$ cat config.mk
export PLATFORM = asap7
export DESIGN_NAME = stopwatch_ctrl_flat
export DESIGN_NICKNAME = d
export VERILOG_FILES = /design/src/rtl/stopwatch_ctrl_if.sv /design/src/rtl/stopwatch_ctrl.sv /design/src/flat_wrapper.sv
export SDC_FILE = /design/constraint.sdc
export NUM_CORES = 1
export LEC_CHECK = 0
export ABC_AREA = 1
export ABC_CLOCK_PERIOD_IN_PS = 240
export BUFFER_PORTS_ARGS = -buffer_cell BUFx2_ASAP7_75t_R
export CORE_MARGIN = 1
export CORE_UTILIZATION = 50
export CORNER = BC
export DETAILED_ROUTE_END_ITERATION = 6
export HOLD_SLACK_MARGIN = 12.0
export PLACE_DENSITY = 0.82
export SETUP_SLACK_MARGIN = 5.0
export SLEW_MARGIN = 20
export SYNTH_ARGS = -nofsm -noshare
export SYNTH_HDL_FRONTEND = slang
export SYNTH_SLANG_ARGS = --single-unit
$ cat constraint.sdc
# times in ps, capacitances in fF
create_clock -name clk_i -period 240 [get_ports clk_i]
set_input_delay 36 -clock clk_i [delete_from_list [all_inputs] [get_ports clk_i]]
set_output_delay 36 -clock clk_i [all_outputs]
set_load 0.5 [all_outputs]
$ cat src/rtl/stopwatch_ctrl_if.sv
// Button, counter and display signals between the board/stopwatch side and the controller.
`timescale 1ns/1ps
interface stopwatch_ctrl_if #(
    parameter int unsigned TIME_W = 8
);
    logic              start_stop_i;
    logic              lap_i;
    logic              clear_i;
    logic [TIME_W-1:0] time_i;
    logic              count_o;
    logic              clear_o;
    logic [TIME_W-1:0] disp_o;
    logic              running_o;
    logic              lap_active_o;

    // Board/stopwatch side: drives buttons and counter value, observes controls.
    modport master (
        output start_stop_i, lap_i, clear_i, time_i,
        input  count_o, clear_o, disp_o, running_o, lap_active_o
    );

    // Controller side.
    modport slave (
        input  start_stop_i, lap_i, clear_i, time_i,
        output count_o, clear_o, disp_o, running_o, lap_active_o
    );
endinterface

$ cat src/rtl/stopwatch_ctrl.sv
// Stopwatch front-end: button synchronisers, press detection, run/pause/lap FSM
// and a clear sequencer that first arms the counter so it honours the clear.
`timescale 1ns/1ps
module stopwatch_ctrl #(
    parameter int unsigned TIME_W      = 8,
    parameter int unsigned SYNC_STAGES = 2
) (
    input  logic             clk_i,
    input  logic             reset_ni,
    stopwatch_ctrl_if.slave  bus
);

    localparam int unsigned N_BTN = 3;

    typedef enum logic [2:0] {
        S_IDLE     = 3'd0,
        S_RUN      = 3'd1,
        S_PAUSE    = 3'd2,
        S_CLR_ARM  = 3'd3,
        S_CLR_FIRE = 3'd4
    } state_t;

    logic [SYNC_STAGES-1:0] r_sync_ss;
    logic [SYNC_STAGES-1:0] r_sync_lap;
    logic [SYNC_STAGES-1:0] r_sync_clr;
    logic [N_BTN-1:0]       w_synced;   // {clr, lap, ss}
    logic [N_BTN-1:0]       r_prev;
    logic [N_BTN-1:0]       w_rise;
    logic [N_BTN-1:0]       r_pulse;
    logic                   w_do_clr;
    logic                   w_do_ss;
    logic                   w_do_lap;

    state_t                 r_state;
    state_t                 w_state_nxt;
    logic [TIME_W-1:0]      r_lap_q;
    logic [TIME_W-1:0]      w_lap_q_nxt;
    logic                   r_lap_active;
    logic                   w_lap_active_nxt;
    logic                   r_count;
    logic                   r_clear;
    logic                   r_running;
    logic                   w_count_nxt;
    logic                   w_clear_nxt;
    logic                   w_running_nxt;

    assign w_synced = {r_sync_clr[SYNC_STAGES-1], r_sync_lap[SYNC_STAGES-1],
                       r_sync_ss[SYNC_STAGES-1]};
    assign w_rise   = w_synced & ~r_prev;

    // Synchronise raw buttons, then register a one-cycle pulse per rising level.
    always_ff @(posedge clk_i or negedge reset_ni) begin
        if (!reset_ni) begin
            r_sync_ss  <= '0;
            r_sync_lap <= '0;
            r_sync_clr <= '0;
            r_prev     <= '0;
            r_pulse    <= '0;
        end else begin
            r_sync_ss  <= {r_sync_ss[SYNC_STAGES-2:0],  bus.start_stop_i};
            r_sync_lap <= {r_sync_lap[SYNC_STAGES-2:0], bus.lap_i};
            r_sync_clr <= {r_sync_clr[SYNC_STAGES-2:0], bus.clear_i};
            r_prev     <= w_synced;
            r_pulse    <= w_rise;
        end
    end

    // Resolve simultaneous presses: clear beats start/stop beats lap.
    assign w_do_clr = r_pulse[2];
    assign w_do_ss  = r_pulse[0] & ~r_pulse[2];
    assign w_do_lap = r_pulse[1] & ~r_pulse[0] & ~r_pulse[2];

    // State, lap register and registered Moore outputs.
    always_ff @(posedge clk_i or negedge reset_ni) begin
        if (!reset_ni) begin
            r_state      <= S_IDLE;
            r_lap_q      <= '0;
            r_lap_active <= 1'b0;
            r_count      <= 1'b0;
            r_clear      <= 1'b0;
            r_running    <= 1'b0;
        end else begin
            r_state      <= w_state_nxt;
            r_lap_q      <= w_lap_q_nxt;
            r_lap_active <= w_lap_active_nxt;
            r_count      <= w_count_nxt;
            r_clear      <= w_clear_nxt;
            r_running    <= w_running_nxt;
        end
    end

    // Next state, lap handling, and outputs decoded from the next state so
    // they leave flops in step with the state register.
    always_comb begin
        w_state_nxt      = r_state;
        w_lap_q_nxt      = r_lap_q;
        w_lap_active_nxt = r_lap_active;
        w_count_nxt      = 1'b0;
        w_clear_nxt      = 1'b0;
        w_running_nxt    = 1'b0;

        case (r_state)
            S_IDLE: begin
                if (w_do_clr) begin
                    w_state_nxt = S_CLR_ARM;
                end else if (w_do_ss) begin
                    w_state_nxt = S_RUN;
                end
            end
            S_RUN: begin
                if (w_do_clr) begin
                    w_state_nxt = S_CLR_FIRE;
                end else if (w_do_ss) begin
                    w_state_nxt = S_PAUSE;
                end else if (w_do_lap) begin
                    if (!r_lap_active) begin
                        w_lap_q_nxt      = bus.time_i;
                        w_lap_active_nxt = 1'b1;
                    end else begin
                        w_lap_active_nxt = 1'b0;
                    end
                end
            end
            S_PAUSE: begin
                if (w_do_clr) begin
                    w_state_nxt = S_CLR_ARM;
                end else if (w_do_ss) begin
                    w_state_nxt = S_RUN;
                end else if (w_do_lap) begin
                    w_lap_active_nxt = 1'b0;
                end
            end
            S_CLR_ARM: begin
                w_state_nxt = S_CLR_FIRE;
            end
            S_CLR_FIRE: begin
                w_state_nxt      = S_IDLE;
                w_lap_active_nxt = 1'b0;
            end
            default: begin
                w_state_nxt      = S_IDLE;
                w_lap_active_nxt = 1'b0;
            end
        endcase

        w_count_nxt   = (w_state_nxt == S_RUN) || (w_state_nxt == S_CLR_ARM);
        w_clear_nxt   = (w_state_nxt == S_CLR_FIRE);
        w_running_nxt = (w_state_nxt == S_RUN);
    end

    assign bus.count_o      = r_count;
    assign bus.clear_o      = r_clear;
    assign bus.running_o    = r_running;
    assign bus.lap_active_o = r_lap_active;
    assign bus.disp_o       = r_lap_active ? r_lap_q : bus.time_i;

endmodule

$ cat src/flat_wrapper.sv
// flat-port wrapper written by rule: the top's interface ports become plain ports
module stopwatch_ctrl_flat 
#(
    parameter int unsigned TIME_W      = 8,
    parameter int unsigned SYNC_STAGES = 2
)
  (clk_i, reset_ni, bus_start_stop_i, bus_lap_i, bus_clear_i, bus_time_i, bus_count_o, bus_clear_o, bus_disp_o, bus_running_o, bus_lap_active_o);
  stopwatch_ctrl_if #(.TIME_W(TIME_W)) bus_i ();
  input  logic clk_i;
  input  logic reset_ni;
  input wire logic [$bits(bus_i.start_stop_i)-1:0] bus_start_stop_i;
  input wire logic [$bits(bus_i.lap_i)-1:0] bus_lap_i;
  input wire logic [$bits(bus_i.clear_i)-1:0] bus_clear_i;
  input wire logic [$bits(bus_i.time_i)-1:0] bus_time_i;
  output wire logic [$bits(bus_i.count_o)-1:0] bus_count_o;
  output wire logic [$bits(bus_i.clear_o)-1:0] bus_clear_o;
  output wire logic [$bits(bus_i.disp_o)-1:0] bus_disp_o;
  output wire logic [$bits(bus_i.running_o)-1:0] bus_running_o;
  output wire logic [$bits(bus_i.lap_active_o)-1:0] bus_lap_active_o;
  assign bus_i.start_stop_i = bus_start_stop_i;
  assign bus_i.lap_i = bus_lap_i;
  assign bus_i.clear_i = bus_clear_i;
  assign bus_i.time_i = bus_time_i;
  assign bus_count_o = bus_i.count_o;
  assign bus_clear_o = bus_i.clear_o;
  assign bus_disp_o = bus_i.disp_o;
  assign bus_running_o = bus_i.running_o;
  assign bus_lap_active_o = bus_i.lap_active_o;
  stopwatch_ctrl #(.TIME_W(TIME_W), .SYNC_STAGES(SYNC_STAGES)) u_core (.clk_i(clk_i), .reset_ni(reset_ni), .bus(bus_i));
endmodule
$ cat asap7_excerpts/config.mk
# From asap7/config.mk (excerpt)
# The design's config.mk overrides what is set with ?=.
export DONT_USE_CELLS          = *x1p*_ASAP7* *xp*_ASAP7*
export DONT_USE_CELLS          += SDF* ICG*
export IO_PLACER_H             ?= M4
export IO_PLACER_V             ?= M5
export MIN_ROUTING_LAYER       ?= M2
export MIN_CLK_ROUTING_LAYER   ?= M4
export MAX_ROUTING_LAYER       ?= M7
$ cat asap7_excerpts/tech.lef
# From asap7/lef/asap7_tech_1x_201209.lef (excerpt)
LAYER M2
  TYPE ROUTING ;
  DIRECTION HORIZONTAL ;
  WIDTH 0.018 ;
  PITCH 0.045 0.036 ;
END M2
LAYER M3
  TYPE ROUTING ;
  DIRECTION VERTICAL ;
  PITCH 0.036 ;
  WIDTH 0.018 ;
END M3
LAYER M4
  TYPE ROUTING ;
  DIRECTION HORIZONTAL ;
  PITCH 0.048 ;
  WIDTH 0.024 ;
END M4
LAYER M5
  TYPE ROUTING ;
  DIRECTION VERTICAL ;
  PITCH 0.048 ;
  WIDTH 0.024 ;
END M5
LAYER M6
  TYPE ROUTING ;
  DIRECTION HORIZONTAL ;
  PITCH 0.064 ;
  WIDTH 0.032 ;
END M6
LAYER M7
  TYPE ROUTING ;
  DIRECTION VERTICAL ;
  PITCH 0.064 ;
  WIDTH 0.032 ;
  TYPE ROUTING ;
  DIRECTION VERTICAL ;
END M7
# From asap7/lef/asap7sc7p5t_28_R_1x_220121a.lef (excerpt)
SITE asap7sc7p5t
  CLASS CORE ;
  SIZE 0.054 BY 0.270 ;
END asap7sc7p5t
$ cat asap7_excerpts/setRC.tcl
# From asap7/setRC.tcl (excerpt)
# Resistance in kohm and capacitance in fF, per um of wire. Final timing uses extracted values instead.
set_layer_rc -layer M2 -resistance 4.62311E-02 -capacitance 1.84542E-01
set_layer_rc -layer M3 -resistance 3.63251E-02 -capacitance 1.53955E-01
set_layer_rc -layer M4 -resistance 2.03083E-02 -capacitance 1.89434E-01
set_layer_rc -layer M5 -resistance 1.93005E-02 -capacitance 1.71593E-01
set_layer_rc -layer M6 -resistance 1.18619E-02 -capacitance 1.76146E-01
set_layer_rc -layer M7 -resistance 1.25311E-02 -capacitance 1.47030E-01
set_wire_rc -signal -resistance 3.23151E-02 -capacitance 1.73323E-01
set_wire_rc -clock -resistance 5.13971E-02 -capacitance 1.44549E-01
$ cat asap7_excerpts/cells.lib
/* Excerpt of the cell library that the flow read, with its values unchanged. Cells: for some kinds
   of gate, the type with the most instances after synthesis (run 1). It also covers part of the
   worst setup path after synthesis (run 1). Delay tables are given for some arcs of that path. The
   other tables are samples, cut to their first index points. Units and nominal conditions, the same
   in each file, are given once. Other cells, attributes and tables are omitted. */
/* asap7/lib/NLDM/asap7sc7p5t_INVBUF_RVT_FF_nldm_220122.lib.gz */
library (asap7sc7p5t_INVBUF_RVT_FF_nldm_211120) {
  delay_model : table_lookup;
  capacitive_load_unit (1,ff);
  leakage_power_unit : "1pW";
  time_unit : "1ps";
  voltage_unit : "1V";
  nom_temperature : 0;
  nom_voltage : 0.77;
  operating_conditions (PVT_0P77V_0C) {
    process : 1;
    temperature : 0;
    voltage : 0.77;
  }
  lu_table_template (delay_template_7x7_x1) {
    variable_1 : input_net_transition;
    variable_2 : total_output_net_capacitance;
  }
  cell (BUFx3_ASAP7_75t_R) {
    area : 0.08748;
    pin (Y) {
      direction : output;
      function : "A";
      timing () {
        related_pin : "A";
        timing_sense : positive_unate;
        timing_type : combinational;
        cell_fall (delay_template_7x7_x1) {
          index_1 ("5, 10, 20, 40, 80, 160, 320");
          index_2 ("1.44, 2.88, 5.76, 11.52, 23.04, 46.08, 92.16");
          values ( \
            "12.1753, 13.7857, 16.5021, 21.2998, 30.376, 48.2728, 83.9723", \
            "13.7892, 15.4008, 18.1104, 22.91, 31.9999, 49.9048, 85.5989", \
            "16.8735, 18.4813, 21.196, 26.0084, 35.091, 52.977, 88.6855", \
            "21.4569, 23.1935, 26.0286, 30.9357, 40.0614, 57.9568, 93.6266", \
            "27.9178, 29.7985, 32.795, 37.8172, 47.0131, 64.9496, 100.498", \
            "36.7644, 38.8452, 42.1467, 47.4446, 56.6964, 74.5096, 110.114", \
            "49.6091, 51.953, 55.6697, 61.3955, 71.0156, 88.8578, 124.479" \
          );
        }
      }
    }
    pin (A) {
      direction : input;
      capacitance : 0.693513;
      rise_capacitance : 0.693366;
      fall_capacitance : 0.693513;
    }
  }
  cell (INVx1_ASAP7_75t_R) {
    area : 0.04374;
    leakage_power () {
      value : 32.6162;
    }
    pin (Y) {
      direction : output;
      function : "!A";
      timing () {
        related_pin : "A";
        timing_sense : negative_unate;
        timing_type : combinational;
        cell_fall (delay_template_7x7_x1) {
          index_1 ("5, 10, 20, 40, 80, 160, 320");
          index_2 ("0.72, 1.44, 2.88, 5.76, 11.52, 23.04, 46.08");
          values ( \
            "4.69356, 6.37879, 9.72935, 16.3992, 29.7051, 56.2699, 109.458", \
            "5.91043, 7.93671, 11.3697, 17.9746, 31.2557, 57.8164, 110.967", \
            "7.4414, 10.1602, 14.3589, 21.2492, 34.4354, 61.0358, 114.182", \
            "9.35102, 13.0167, 18.6943, 27.2499, 40.9069, 67.4718, 120.526", \
            "11.6061, 16.525, 24.021, 35.6269, 53.035, 80.1167, 133.667", \
            "14.0438, 20.6049, 30.6629, 45.8437, 69.4384, 104.651, 159.314", \
            "15.9662, 24.7547, 38.2493, 58.9832, 90.5531, 137.12, 207.424" \
          );
        }
      }
    }
    pin (A) {
      direction : input;
      capacitance : 0.683716;
      rise_capacitance : 0.683678;
      fall_capacitance : 0.683716;
    }
  }
}
/* asap7/lib/NLDM/asap7sc7p5t_SIMPLE_RVT_FF_nldm_211120.lib.gz */
library (asap7sc7p5t_SIMPLE_RVT_FF_nldm_250407) {
  power_lut_template (power_template_7x7) {
    variable_1 : input_transition_time;
    variable_2 : total_output_net_capacitance;
  }
  cell (NAND2x1_ASAP7_75t_R) {
    area : 0.08748;
    cell_leakage_power : 73.0228;
    leakage_power () {
      value : 73.0228;
    }
    pin (Y) {
      direction : output;
      function : "(!A) + (!B)";
      internal_power () {
        related_pin : "B";
        rise_power (power_template_7x7) {
          index_1 ("5, 10");
          index_2 ("0.72, 1.44, 2.88");
          values ( \
            "0.258992, 0.283162, 0.305277", \
            "0.236216, 0.257186, 0.281577" \
          );
        }
      }
    }
    pin (A) {
      direction : input;
      capacitance : 1.07898;
      rise_capacitance : 1.07898;
      fall_capacitance : 1.04531;
    }
    pin (B) {
      direction : input;
      capacitance : 1.08055;
      rise_capacitance : 1.07894;
      fall_capacitance : 1.08055;
    }
  }
}
/* asap7/lib/NLDM/asap7sc7p5t_SEQ_RVT_FF_nldm_220123.lib */
library (asap7sc7p5t_SEQ_RVT_FF_nldm_220123) {
  lu_table_template (delay_template_7x7) {
    variable_1 : input_net_transition;
    variable_2 : total_output_net_capacitance;
  }
  power_lut_template (passive_power_template_7x1) {
    variable_1 : input_transition_time;
  }
  cell (DFFASRHQNx1_ASAP7_75t_R) {
    area : 0.37908;
    leakage_power () {
      value : 190.671;
    }
    pin (QN) {
      direction : output;
      function : "IQN";
      timing () {
        related_pin : "CLK";
        timing_sense : non_unate;
        timing_type : rising_edge;
        cell_fall (delay_template_7x7) {
          index_1 ("5, 10, 20, 40, 80, 160, 320");
          index_2 ("0.72, 1.44, 2.88, 5.76, 11.52, 23.04, 46.08");
          values ( \
            "36.5224, 40.4407, 46.7566, 56.3899, 71.9257, 99.6584, 153.253", \
            "38.0546, 41.9779, 48.2945, 57.9249, 73.4601, 101.169, 154.744", \
            "40.8568, 44.7739, 51.0991, 60.73, 76.2625, 103.966, 157.508", \
            "45.0069, 48.9207, 55.2367, 64.8754, 80.4174, 108.155, 161.747", \
            "50.5199, 54.4289, 60.7485, 70.3828, 85.9414, 113.695, 167.257", \
            "57.7569, 61.6462, 67.9493, 77.5765, 93.1119, 120.851, 174.49", \
            "66.8251, 70.6945, 76.9778, 86.5942, 102.135, 129.85, 183.41" \
          );
        }
      }
    }
    pin (CLK) {
      direction : input;
      capacitance : 0.503152;
      rise_capacitance : 0.503152;
      fall_capacitance : 0.502958;
      internal_power () {
        when : "(!D * !RESETN * !SETN * !QN)";
        rise_power (passive_power_template_7x1) {
          index_1 ("5, 10");
          values ( \
            "0.3345, 0.32966" \
          );
        }
      }
    }
    pin (D) {
      direction : input;
      capacitance : 0.623429;
      rise_capacitance : 0.623429;
      fall_capacitance : 0.620511;
    }
    pin (RESETN) {
      direction : input;
      capacitance : 0.802909;
      rise_capacitance : 0.802909;
      fall_capacitance : 0.800303;
    }
    pin (SETN) {
      direction : input;
      capacitance : 1.16446;
      rise_capacitance : 1.16211;
      fall_capacitance : 1.16446;
    }
    ff (IQN,IQNN) {
      clear : "!SETN";
      clocked_on : "CLK";
      next_state : "!D";
      preset : "!RESETN";
    }
  }
}
== Use of the excerpt's cells after synthesis (run 1) ==
Cells by type
  DFFASRHQNx1: count 25, total area 9.477 um^2
  INVx1: count 19, total area 0.831 um^2
  NAND2x1: count 13, total area 1.137 um^2
  BUFx3: count 1, total area 0.087 um^2
  types not in the excerpt (13): count 49, total area 5.205 um^2
  all cells: count 107, total area 16.738 um^2

== Worst setup path after synthesis (run 1), arc by arc ==
Ideal clock, no wire load.
Start of the path
  path kind: register -> output
  launch clock arrival: 0.0 ps
Arc by arc
  DFFASRHQNx1: timing arc CLK->QN, transitions rise->fall, input slew 0.0 ps, output load 1.09 fF, cell delay 37.0 ps, arrival at the output 37.0 ps
  BUFx4f: timing arc A->Y, transitions fall->fall, input slew 16.8 ps, output load 7.65 fF, cell delay 20.0 ps, arrival at the output 57.0 ps
  BUFx3: timing arc A->Y, transitions fall->fall, input slew 13.0 ps, output load 7.19 fF, cell delay 20.2 ps, arrival at the output 77.2 ps
  NAND2x1: timing arc A->Y, transitions fall->rise, input slew 15.1 ps, output load 0.64 fF, cell delay 10.6 ps, arrival at the output 87.8 ps
  OA21x2: timing arc B->Y, transitions rise->rise, input slew 11.1 ps, output load 1.92 fF, cell delay 18.2 ps, arrival at the output 106.0 ps
  INVx1: timing arc A->Y, transitions rise->fall, input slew 10.2 ps, output load 0.50 fF, cell delay 5.3 ps, arrival at the output 111.3 ps
End of the path
  arrival: 111.3 ps
  required time: 204.0 ps
  path slack: 92.7 ps

==> results.yml, run 1 <==
outcome:
  result_of_the_run: "finished clean"
yosys:
  synthCells: 107
  yosysTopAreaCell: "DFFASRHQNx1_ASAP7_75t_R"
  dominant_cells_by_area_after_synthesis: "DFFASRHQNx1_ASAP7_75t_R (57%), OAI21x1_ASAP7_75t_R (7.0%), NAND2x1_ASAP7_75t_R (6.8%)"
  portion_of_the_post_synthesis_area_used_by_sequential_elements_pct: 56.6
  yosys_warnings: 1
  avgSynthCellArea_sq_um: 0.156
  synth_area_sq_um: 16.7
  library_cells_used_by_synthesis: 17
  synth-seq-cells: 25
  synth_largest_type_area_fraction_pct: 56.6
timing:
  grt_setup_unrepaired: "no"
  finClkSkew_ps: 3.12
  timing_hold_violations_final: 0
  setup_slack_ps: 40.5
  max_slew.worst_pin.slew_ps: 78.7
  fin_hold_ws_ps: 16.8
  fin_crit_ps: 199
  max_slew_margin_pct: 75.4
  setup_tns_ps: 0
  setup_viol_count_final: 0
  achievable-frequency_ghz: 5.01
  timing_max_transition_violations_final: 0
  post-route-period-util_pct: 83.1
floorplan:
  initial_utilization_pct: 51.6
  die_area_sq_um: 60.6
  chipWidth_um: 7.79
  floorplan.rows: 21
  dieHeight_um: 7.79
  core_sq_um: 32.5
  top_level_ports: 25
drt:
  post_drt_wl_per_cell_um: 1.16
  drt_first_pass_iters: 2
  ant_nets: 0
  routed_wirelength_um: 239
  vias_per_cell: 5.10
  remaining_drc_errors: 0
  drt_iter0_markers: 18
  vias: 1050
finish:
  num-nets-final: 178
  utilization_pct: 66.3
  antennaDiodeCount: 0
  final.fill_count: 165
  stdcell_area_sq_um: 21.5
  area.growth.synth_to_final_pct: 28.6
  layout-drive-gt1-share_pct: 35.4
  post_layout_nonfiller_instances: 206
placement:
  dp_slack_ps: 57.7
  placed_cell_areas_sq_um: 20.4
  port-buffer-count: 24
  dpl.hpwl_um: 189
  gp_congestion: 0.479
  numPlacedInstances: 194
power:
  finalPower_mw: 0.627
  total_leakage_power_nw: 8.87
  pwr_density_cell_nw_per_um2: 29100
  peakVddDrop_uv: 16100
setup_path:
  critPathCapture: "bus_disp_o[3]"
  buffering_stage_count_on_the_worst_path_with_inverters_included: 3
  worst_path_largest_cell_delay_ps: 52
  timing.critical_path.required_ps: 204
  critPathLaunchType: "flip-flop"
  destination_of_the_worst_register_to_register_timing_path: "u_core.bus.running_o"
  worst-r2r-setup-slack_ps: 83
  slowest_cell_on_the_critical_path: "DFFASRHQNx1_ASAP7_75t_R"
  critical_path_peak_fanout: 16
  critical_path.reg2reg.startpoint: "u_core.bus.clear_o"
  timing.critical_path.to_type: "output pin"
  cp-startpoint: "u_core.bus.lap_active_o"
  path_depth: 5
  reg2reg_depth: 5
  critical_path.top_delay_family: "flip-flops"
  cell_by_cell_listing_of_the_critical_path: "BUFx6f -> NAND2x1 -> OA21x2 -> INVx1 -> BUFx2"
  worst-setup-path-type: "flip-flop to output pin"
  critPathArrivalTime_ps: 163
clocking:
  cts-root-buf: "BUFx2_ASAP7_75t_R"
  cts_repair_resize_count: 0
  clkTransAtPathRegs_ps: 30
  worst_case_clock_buffer_depth: 2
  cts-htree-levels: 1
  clock_tree_from_tritoncts: "built"
  numCtsBuffers: 3
  clkSinkCount: 25
  worstSkewPairLatency_ps: 36
global_routing:
  globalRouteTotalUtil_pct: 5.38
  total_global_routing_overflow: 0
  number_of_global_route_vias_before_repair: 1029
  grt_start_max_net_pins: 26
  grt_first_pass_wirelength_um: 421
run:
  max_cap_viol_count: 0
min_path:
  hold_class: "primary input to asynchronous set/reset pin"
[cells in the mapped netlist]
cell	n
OA21x2_ASAP7_75t_R	9
NOR2x1_ASAP7_75t_R	1
TIEHIx1_ASAP7_75t_R	1
NAND3x1_ASAP7_75t_R	1
AOI21x1_ASAP7_75t_R	3
INVx1_ASAP7_75t_R	19
AO21x1_ASAP7_75t_R	9
NAND2x2_ASAP7_75t_R	3
BUFx6f_ASAP7_75t_R	1
BUFx3_ASAP7_75t_R	1
BUFx4f_ASAP7_75t_R	1
DFFASRHQNx1_ASAP7_75t_R	25
NAND2x1_ASAP7_75t_R	13
AND2x2_ASAP7_75t_R	5
OAI21x1_ASAP7_75t_R	10
NOR2x2_ASAP7_75t_R	3
INVx2_ASAP7_75t_R	2
[cell type report]
type | instances | area [sq um] | share of cell area, %
tie cells | 25 | 1.09 | 5.08
multi-input cells | 57 | 5.92 | 27.5
inverters | 21 | 0.948 | 4.40
repair buffers | 32 | 2.41 | 11.2
flip-flops and latches | 25 | 9.48 | 44.0
clock buffers | 4 | 0.452 | 2.10
well taps | 42 | 1.22 | 5.69
[worst reg2reg max path, stage delays in order, from the launching register on]
cell and delay [ps]:
DFFASRHQNx1_ASAP7_75t_R 60, NAND2x2_ASAP7_75t_R 22, NOR2x2_ASAP7_75t_R 24, NAND2x1_ASAP7_75t_R 18, OAI21x1_ASAP7_75t_R 15, NOR2x2_ASAP7_75t_R 8
[worst min-delay path by stage]
| stage | startpoint | end | slack [ps] |
|---|---|---|---|
| after floorplan | reset_ni | u_core.bus.clear_o | 19 |
| after global placement | u_core.r_sync_clr[0] | u_core.r_sync_clr[1] | 31 |
| after detailed placement | u_core.r_sync_lap[0] | u_core.r_sync_lap[1] | 32 |
| after CTS | reset_ni | u_core.bus.clear_o | 17 |
| after global routing | reset_ni | u_core.bus.clear_o | 16 |
| final | reset_ni | u_core.bus.clear_o | 17 |
[cell families after synthesis]
logic type,after synthesis,share of synthesized area [%]
AOI/OAI and AO/OA,31,19.3
and+or+nand+nor,26,16.1
DFF,25,56.6
buffers and inverters,24,7.75
other,1,0.261
[metal layers]
| layer | track usage (%) | vias up | wire, um |
|---|---|---|---|
| M7 | 0 | - | 0 |
| M6 | 0 | 0 | 0 |
| M5 | 2.62 | 0 | 14 |
| M4 | 1.75 | 16 | 18 |
| M3 | 11.2 | 42 | 122 |
| M2 | 11.0 | 576 | 83 |
| M1 | - | 416 | - |
[state kept, by name (all words and copies together), names as in the netlist]
name / flops
u_core.r_lap_q: 8
u_core.r_sync_ss: 2
u_core.r_state: 1
u_core.r_sync_lap: 2
u_core.r_prev: 3
u_core.bus.clear_o: 1
u_core.bus.count_o: 1
u_core.bus.lap_active_o: 1
u_core.r_sync_clr: 2
u_core.bus.running_o: 1
u_core.r_pulse: 3
[report_power, final]
part / internal [mW] / leakage (nW) / switching (mW)
logic: 0.140 / 5.61 / 0.160
clock network: 0.0455 / 0.359 / 0.0469
registers: 0.200 / 2.90 / 0.0344
total: 0.385 / 8.87 / 0.241
[what timing repair did]
item / in CTS / in global routing
hold buffers: 7 / 0
setup endpoints to repair: 0 / 3
hold endpoints to repair: 28 / 0
setup buffers: 0 / 1
[placed cells by master, fill, tap and decap left out, drive strengths merged]
master	count
DFFASRHQN	25
OAI21	10
NOR2	4
NAND2	16
AND2	5
BUF	36
NAND3	1
INV	21
TIEHI	25
AOI21	3
OA21	9
AO21	9
Power figures use the tool's default switching activity.
==> run 2, diff against run 1 <==
--- a/config.mk
+++ b/config.mk
@@ -5,15 +5,15 @@
 export SDC_FILE = /design/constraint.sdc
 export NUM_CORES = 1
 export LEC_CHECK = 0
-export ABC_AREA = 1
-export ABC_CLOCK_PERIOD_IN_PS = 240
+export ABC_AREA = 0
+export ABC_CLOCK_PERIOD_IN_PS = 190
 export BUFFER_PORTS_ARGS = -buffer_cell BUFx2_ASAP7_75t_R
 export CORE_MARGIN = 1
 export CORE_UTILIZATION = 50
 export CORNER = BC
 export DETAILED_ROUTE_END_ITERATION = 6
 export HOLD_SLACK_MARGIN = 12.0
-export PLACE_DENSITY = 0.82
+export PLACE_DENSITY = 0.83
 export SETUP_SLACK_MARGIN = 5.0
 export SLEW_MARGIN = 20
 export SYNTH_ARGS = -nofsm -noshare
==> constraint.sdc (replaced) <==
# times in ps, capacitances in fF
create_clock -name clk_i -period 190 [get_ports clk_i]
set_input_delay 28.5 -clock clk_i [delete_from_list [all_inputs] [get_ports clk_i]]
set_output_delay 28.5 -clock clk_i [all_outputs]
set_load 0.5 [all_outputs]
==> run 2 against run 1 <==
Against the previous run: die area fell by 3.4%; clock power barely moved; worst hold slack improved by 1.7 ps.
==> results.yml, run 2 <==
yosys:
  asyncSetResetFlopFracSynth_pct: 100
  synthCells: 102
  synth-main-ff-cell: "DFFASRHQNx1_ASAP7_75t_R"
  synth_common_cells: "DFFASRHQNx1_ASAP7_75t_R (25), INVx1_ASAP7_75t_R (19), AO21x1_ASAP7_75t_R (15), OA21x2_ASAP7_75t_R (11), AND2x2_ASAP7_75t_R (10)"
  portion_of_the_post_synthesis_area_used_by_sequential_elements_pct: 59.3
  yosys_warnings: 1
  synth_largest_type_area_fraction_pct: 59.3
  synthMostInstantiatedCell: "DFFASRHQNx1_ASAP7_75t_R"
  synth_area_sq_um: 16.0
  synth-seq-cells: 25
  library_cells_used_by_synthesis: 19
  avgSynthCellArea_sq_um: 0.157
  dominant_cells_by_area_after_synthesis: "DFFASRHQNx1_ASAP7_75t_R (59%), AO21x1_ASAP7_75t_R (8.2%), OA21x2_ASAP7_75t_R (7.0%)"
  yosysTopAreaCell: "DFFASRHQNx1_ASAP7_75t_R"
clocking:
  clock_tree_from_tritoncts: "built"
  clkSinkCount: 25
  clkTransAtPathRegs_ps: 35
  worstSkewPairLatency_ps: 38
  cts-htree-levels: 1
  worst_case_clock_buffer_depth: 2
  cts-root-buf: "BUFx2_ASAP7_75t_R"
  numCtsBuffers: 3
placement:
  port-buffer-count: 24
  gp_congestion: 0.490
  dp_slack_ps: 27.0
  dpl.hpwl_um: 195
power:
  total_leakage_power_nw: 9.45
  power_frac_comb_pct: 44.7
  internal_pwr_total_mw: 0.452
  share_seq_of_total_power_pct: 42.0
  clkPwrFrac_pct: 13.4
  peakVddDrop_uv: 19500
  pwr_density_cell_nw_per_um2: 32700
  power.switching_mw: 0.238
  finalPower_mw: 0.689
  power.share.switching_pct: 34.5
finish:
  final.fill_count: 152
  layout-drive-gt1-share_pct: 40.9
  mostFrequentLayoutCells: "BUFx2_ASAP7_75t_R (35), DFFASRHQNx1_ASAP7_75t_R (25), TIEHIx1_ASAP7_75t_R (25), INVx1_ASAP7_75t_R (18), AO21x1_ASAP7_75t_R (15)"
  antennaDiodeCount: 0
  area.growth.synth_to_final_pct: 32.0
  registers_with_the_most_flip_flops: "u_core.r_lap_q (8), u_core.r_prev (3), u_core.r_pulse (3)"
  final_common_cell: "BUFx2_ASAP7_75t_R"
  num-nets-final: 178
  flip_flop_count_of_the_largest_register_after_layout: 8
  top_register: "u_core.r_lap_q"
setup_path:
  critPathArrivalTime_ps: 160
  critical_path.top_delay_family: "flip-flops"
  timing.critical_path.required_ps: 162
  timing.critical_path.to_type: "output pin"
  critical_path_peak_fanout: 8
  critPathLaunchType: "flip-flop"
  cp-startpoint: "u_core.bus.lap_active_o"
  critical_path.reg2reg.startpoint: "u_core.bus.count_o"
  slowest_cell_on_the_critical_path: "DFFASRHQNx1_ASAP7_75t_R"
  buffering_stage_count_on_the_worst_path_with_inverters_included: 2
  worst_path_largest_cell_delay_ps: 53
  worst-setup-path-type: "flip-flop to output pin"
  cell_by_cell_listing_of_the_critical_path: "BUFx6f -> AND2x2 -> AO21x1 -> BUFx2"
drt:
  post_drt_wl_per_cell_um: 1.30
  drt_iter0_markers: 27
  ant_nets: 0
  routed_wirelength_um: 265
  vias: 1098
  vias_per_cell: 5.38
  remaining_drc_errors: 0
  drt_first_pass_iters: 2
floorplan:
  chipWidth_um: 7.65
  initial_utilization_pct: 52.7
  die_area_sq_um: 58.6
  core_sq_um: 30.3
  top_level_ports: 25
  dieHeight_um: 7.65
  floorplan.rows: 20
global_routing:
  grt_busiest_layer: "M3"
  grt.m3_usage_pct: 12.9
  number_of_global_route_vias_before_repair: 1079
  grt_start_max_net_pins: 26
  globalRouteTotalUtil_pct: 5.97
  groute.layer.m2.usage_pct: 11.6
  total_global_routing_overflow: 0
  grt_first_pass_wirelength_um: 453
  m4_usage_pct: 2.54
timing:
  fin_crit_ps: 188
  max_slew_margin_pct: 75.6
  finClkSkew_ps: 4.34
  max_slew.worst_pin.slew_ps: 78.1
  setup_slack_ps: 1.82
  setup_viol_count_final: 0
  timing_max_transition_violations_final: 0
  achievable-frequency_ghz: 5.31
  grt_setup_unrepaired: "yes"
  post-route-period-util_pct: 99.0
  timing_hold_violations_final: 0
min_path:
  hold_class: "primary input to asynchronous set/reset pin"
outcome:
  result_of_the_run: "finished clean"
run:
  max_cap_viol_count: 0
[run 2: final timing paths]
| kind | end | slack [ps] | cells after the start |
|---|---|---|---|
| hold reg to reg | u_core.r_sync_clr[1] | 32 | 1 |
| setup reg to reg | u_core.r_lap_q[7] | 18 | 4 |
| max in group asynchronous | u_core.r_lap_q[7] | 150 | 3 |
| hold / removal | u_core.bus.running_o | 18 | 3 |
| min in group clk_i | u_core.r_lap_q[0] | 19 | 3 |
| setup / recovery | bus_disp_o[7] | 2 | 4 |
[run 2: cell families after synthesis]
group / after synthesis / synth area share (%)
buffers and inverters: 23 / 8.21
and+or+nand+nor: 24 / 14.6
other: 1 / 0.274
DFF: 25 / 59.3
AOI/OAI and AO/OA: 29 / 17.6
[run 2: power groups by stage]
stage | Combinational, mW | Clock [mW] | Sequential (mW)
floorplan | 0.232 | 0 | 0.292
global placement | 0.286 | 0 | 0.292
detailed placement | 0.290 | 0 | 0.294
CTS | 0.295 | 0.0936 | 0.289
global route | 0.321 | 0.0993 | 0.293
finish | 0.308 | 0.0922 | 0.289
[run 2: final cells by class]
cell class | count | area [sq um] | share of cell area (%)
tap | 40 | 1.17 | 5.53
sequential | 25 | 9.48 | 44.9
multi-input combinational | 53 | 5.26 | 24.9
inverter | 20 | 0.948 | 4.49
timing repair buffer | 37 | 2.83 | 13.4
tie | 25 | 1.09 | 5.18
clock buffer | 3 | 0.219 | 1.04
clock inverter | 1 | 0.102 | 0.484
[run 2: per-stage QoR]
step           std cells  utilization, %  TNS, ps  area [sq um]  hold WS [ps]
6_report             204            69.6        0          21.1          18.4
3_5_place_dp         188            64.8        0          19.7          29.6
5_1_grt              204            69.6    -21.6          21.1          17.5
4_1_cts              203            68.6        0          20.8          18.5
2_1_floorplan        126               -        0          17.0          11.6
3_3_place_gp         188            64.8        0          19.7          29.6
[run 2: what timing repair did]
item | in CTS | in global routing
gates resized for setup | 1 | 6
hold buffers | 11 | 0
setup endpoints to repair | 2 | 8
pin swaps | 1 | 0
setup buffers | 0 | 1
hold endpoints to repair | 28 | 0
[run 2: metal layers]
metal / wire (um) / vias up / part of all wire [%]
M7: 0 / - / 0
M5: 13 / 0 / 4.9
M1: - / 421 / -
M2: 84 / 581 / 32
M6: 0 / 0 / 0
M4: 27 / 16 / 10
M3: 140 / 80 / 53
[run 2: worst register-to-register path: stages (launching register included)]
cell and delay, ps:
DFFASRHQNx1_ASAP7_75t_R 60, INVx5_ASAP7_75t_R 14, AND4x1_ASAP7_75t_R 46, NAND2x2_ASAP7_75t_R 24, OA21x2_ASAP7_75t_R 25
==> run 3, diff against run 2 <==
--- a/config.mk
+++ b/config.mk
@@ -13,6 +13,7 @@
 export CORNER = BC
 export DETAILED_ROUTE_END_ITERATION = 6
 export HOLD_SLACK_MARGIN = 12.0
+export MAX_ROUTING_LAYER = M5
 export PLACE_DENSITY = 0.83
 export SETUP_SLACK_MARGIN = 5.0
 export SLEW_MARGIN = 20
==> run 3 against run 2 <==
Against the previous run: critical path depth stayed put; register-to-register slack hardly changed; worst hold slack hardly changed; core utilization is 1.0 points higher; die area stayed put; flip-flop and latch count stayed put; total power is 1.9% higher; via count is 1.3% lower.
==> results.yml, run 3 (synthesis results as in run 2) <==
timing:
  max_slew.worst_pin.slew_ps: 77.3
  fin_hold_ws_ps: 18.5
  post-route-period-util_pct: 99.3
  fin_crit_ps: 189
  achievable-frequency_ghz: 5.30
  setup_slack_ps: 1.30
  grt_setup_unrepaired: "yes"
  max_slew_margin_pct: 75.8
  setup_viol_count_final: 0
  timing_max_transition_violations_final: 0
  timing_hold_violations_final: 0
  finClkSkew_ps: 3.81
  setup_tns_ps: 0
drt:
  post_drt_wl_per_cell_um: 1.32
  routed_wirelength_um: 271
  remaining_drc_errors: 0
  drt_first_pass_iters: 2
  drt_iter0_markers: 7
  vias: 1084
  vias_per_cell: 5.26
  ant_nets: 0
clocking:
  cts-root-buf: "BUFx2_ASAP7_75t_R"
  clkTransAtPathRegs_ps: 34
  cts-htree-levels: 1
  clock_tree_from_tritoncts: "built"
  numCtsBuffers: 3
  clkSinkCount: 25
  worst_case_clock_buffer_depth: 2
  worstSkewPairLatency_ps: 38
placement:
  dpl.hpwl_um: 202
  dp_slack_ps: 26.9
  port-buffer-count: 24
  gp_congestion: 0.541
power:
  pwr_density_cell_nw_per_um2: 32800
  peakVddDrop_uv: 19900
  power.share.switching_pct: 34.5
  power_frac_comb_pct: 45.7
  power.switching_mw: 0.242
  share_seq_of_total_power_pct: 41.2
  finalPower_mw: 0.703
  clkPwrFrac_pct: 13.1
  internal_pwr_total_mw: 0.460
  total_leakage_power_nw: 9.83
global_routing:
  number_of_global_route_vias_before_repair: 1058
  globalRouteTotalUtil_pct: 7.86
  total_global_routing_overflow: 0
  grt_first_pass_wirelength_um: 454
  grt_start_max_net_pins: 26
setup_path:
  worst_path_largest_cell_delay_ps: 53
  critPathLaunchType: "flip-flop"
  buffering_stage_count_on_the_worst_path_with_inverters_included: 2
  critical_path_peak_fanout: 8
  critical_path.top_delay_family: "flip-flops"
  worst-setup-path-type: "flip-flop to output pin"
  critPathArrivalTime_ps: 160
  slowest_cell_on_the_critical_path: "DFFASRHQNx1_ASAP7_75t_R"
  timing.critical_path.required_ps: 162
  cell_by_cell_listing_of_the_critical_path: "BUFx6f -> AND2x4 -> AO21x1 -> BUFx3"
  timing.critical_path.to_type: "output pin"
finish:
  registers_with_the_most_flip_flops: "u_core.r_lap_q (8), u_core.r_prev (3), u_core.r_pulse (3)"
  layout-drive-gt1-share_pct: 41.6
  utilization_pct: 70.6
  sequential_cell_area_sq_um: 9.48
  final.fill_count: 162
  multi_input_area_sq_um: 5.38
  mostFrequentLayoutCells: "BUFx2_ASAP7_75t_R (34), DFFASRHQNx1_ASAP7_75t_R (25), TIEHIx1_ASAP7_75t_R (25), INVx1_ASAP7_75t_R (18), AO21x1_ASAP7_75t_R (15)"
  final_common_cell: "BUFx2_ASAP7_75t_R"
  top_register: "u_core.r_lap_q"
  area.growth.synth_to_final_pct: 33.9
  num-nets-final: 180
  antennaDiodeCount: 0
  flip_flop_count_of_the_largest_register_after_layout: 8
floorplan:
  core_sq_um: 30.3
  chipWidth_um: 7.65
  die_area_sq_um: 58.6
  top_level_ports: 25
  dieHeight_um: 7.65
  floorplan.rows: 20
  initial_utilization_pct: 52.7
outcome:
  result_of_the_run: "finished clean"
run:
  max_cap_viol_count: 0
min_path:
  hold_class: "primary input to asynchronous set/reset pin"
## run 3: changes by cell type in the layout (fill, tap and decap cells not counted), sizes merged
cell / before / now
BUF: 40 / 42
## run 3: what timing repair did
item / CTS / global route
hold endpoints to repair: 28 / 0
pin swaps: 0 / 3
gates resized for setup: 2 / 8
setup endpoints to repair: 6 / 8
hold buffers: 11 / 0
setup buffers: 1 / 2
## run 3: final cells by class
type / count / share of cell area, %
timing repair buffer: 39 / 14.1
inverter: 20 / 4.43
multi-input combinational: 53 / 25.1
clock buffer: 3 / 1.02
sequential: 25 / 44.3
tie: 25 / 5.11
clock inverter: 1 / 0.477
tap: 40 / 5.45
## run 3: routing by layer
layer  share of wire, %  track usage, %  wire (um)
M7                    0               -          0
M6                    0               -          0
M5                  5.2            1.95         14
M4                  8.1            2.47         22
M3                   52            12.9        141
M2                   34            12.1         93
## run 3: final timing paths
kind / startpoint / to / slack, ps / depth (start not counted)
setup / recovery: u_core.bus.lap_active_o / bus_disp_o[2] / 1 / 4
hold / removal: reset_ni / u_core.bus.running_o / 18 / 3
setup reg to reg: u_core.bus.count_o / u_core.r_lap_q[3] / 19 / 4
hold reg to reg: u_core.r_sync_lap[0] / u_core.r_sync_lap[1] / 32 / 1
max in group asynchronous: reset_ni / u_core.r_lap_q[3] / 151 / 3
min in group clk_i: bus_time_i[0] / u_core.r_lap_q[0] / 19 / 3
## run 3: through the flow
stage          cell area, sq um  cells
2_1_floorplan              17.0    126
3_5_place_dp               19.7    188
3_3_place_gp               19.7    188
4_1_cts                    20.9    204
6_report                   21.4    206
5_1_grt                    21.4    206
## run 3: worst register-to-register path, stage by stage (launching register included)
cell and delay [ps]:
DFFASRHQNx1_ASAP7_75t_R 60, INVx5_ASAP7_75t_R 14, AND4x1_ASAP7_75t_R 46, AO21x1_ASAP7_75t_R 22, OA21x2_ASAP7_75t_R 16
## run 3: power groups by stage
stage          Clock, mW  Sequential, mW  Combinational, mW
2_1_floorplan          0           0.292              0.232
6_report          0.0920           0.290              0.321
4_1_cts           0.0934           0.289              0.302
5_1_grt           0.0994           0.292              0.334
3_5_place_dp           0           0.294              0.291
3_3_place_gp           0           0.292              0.286
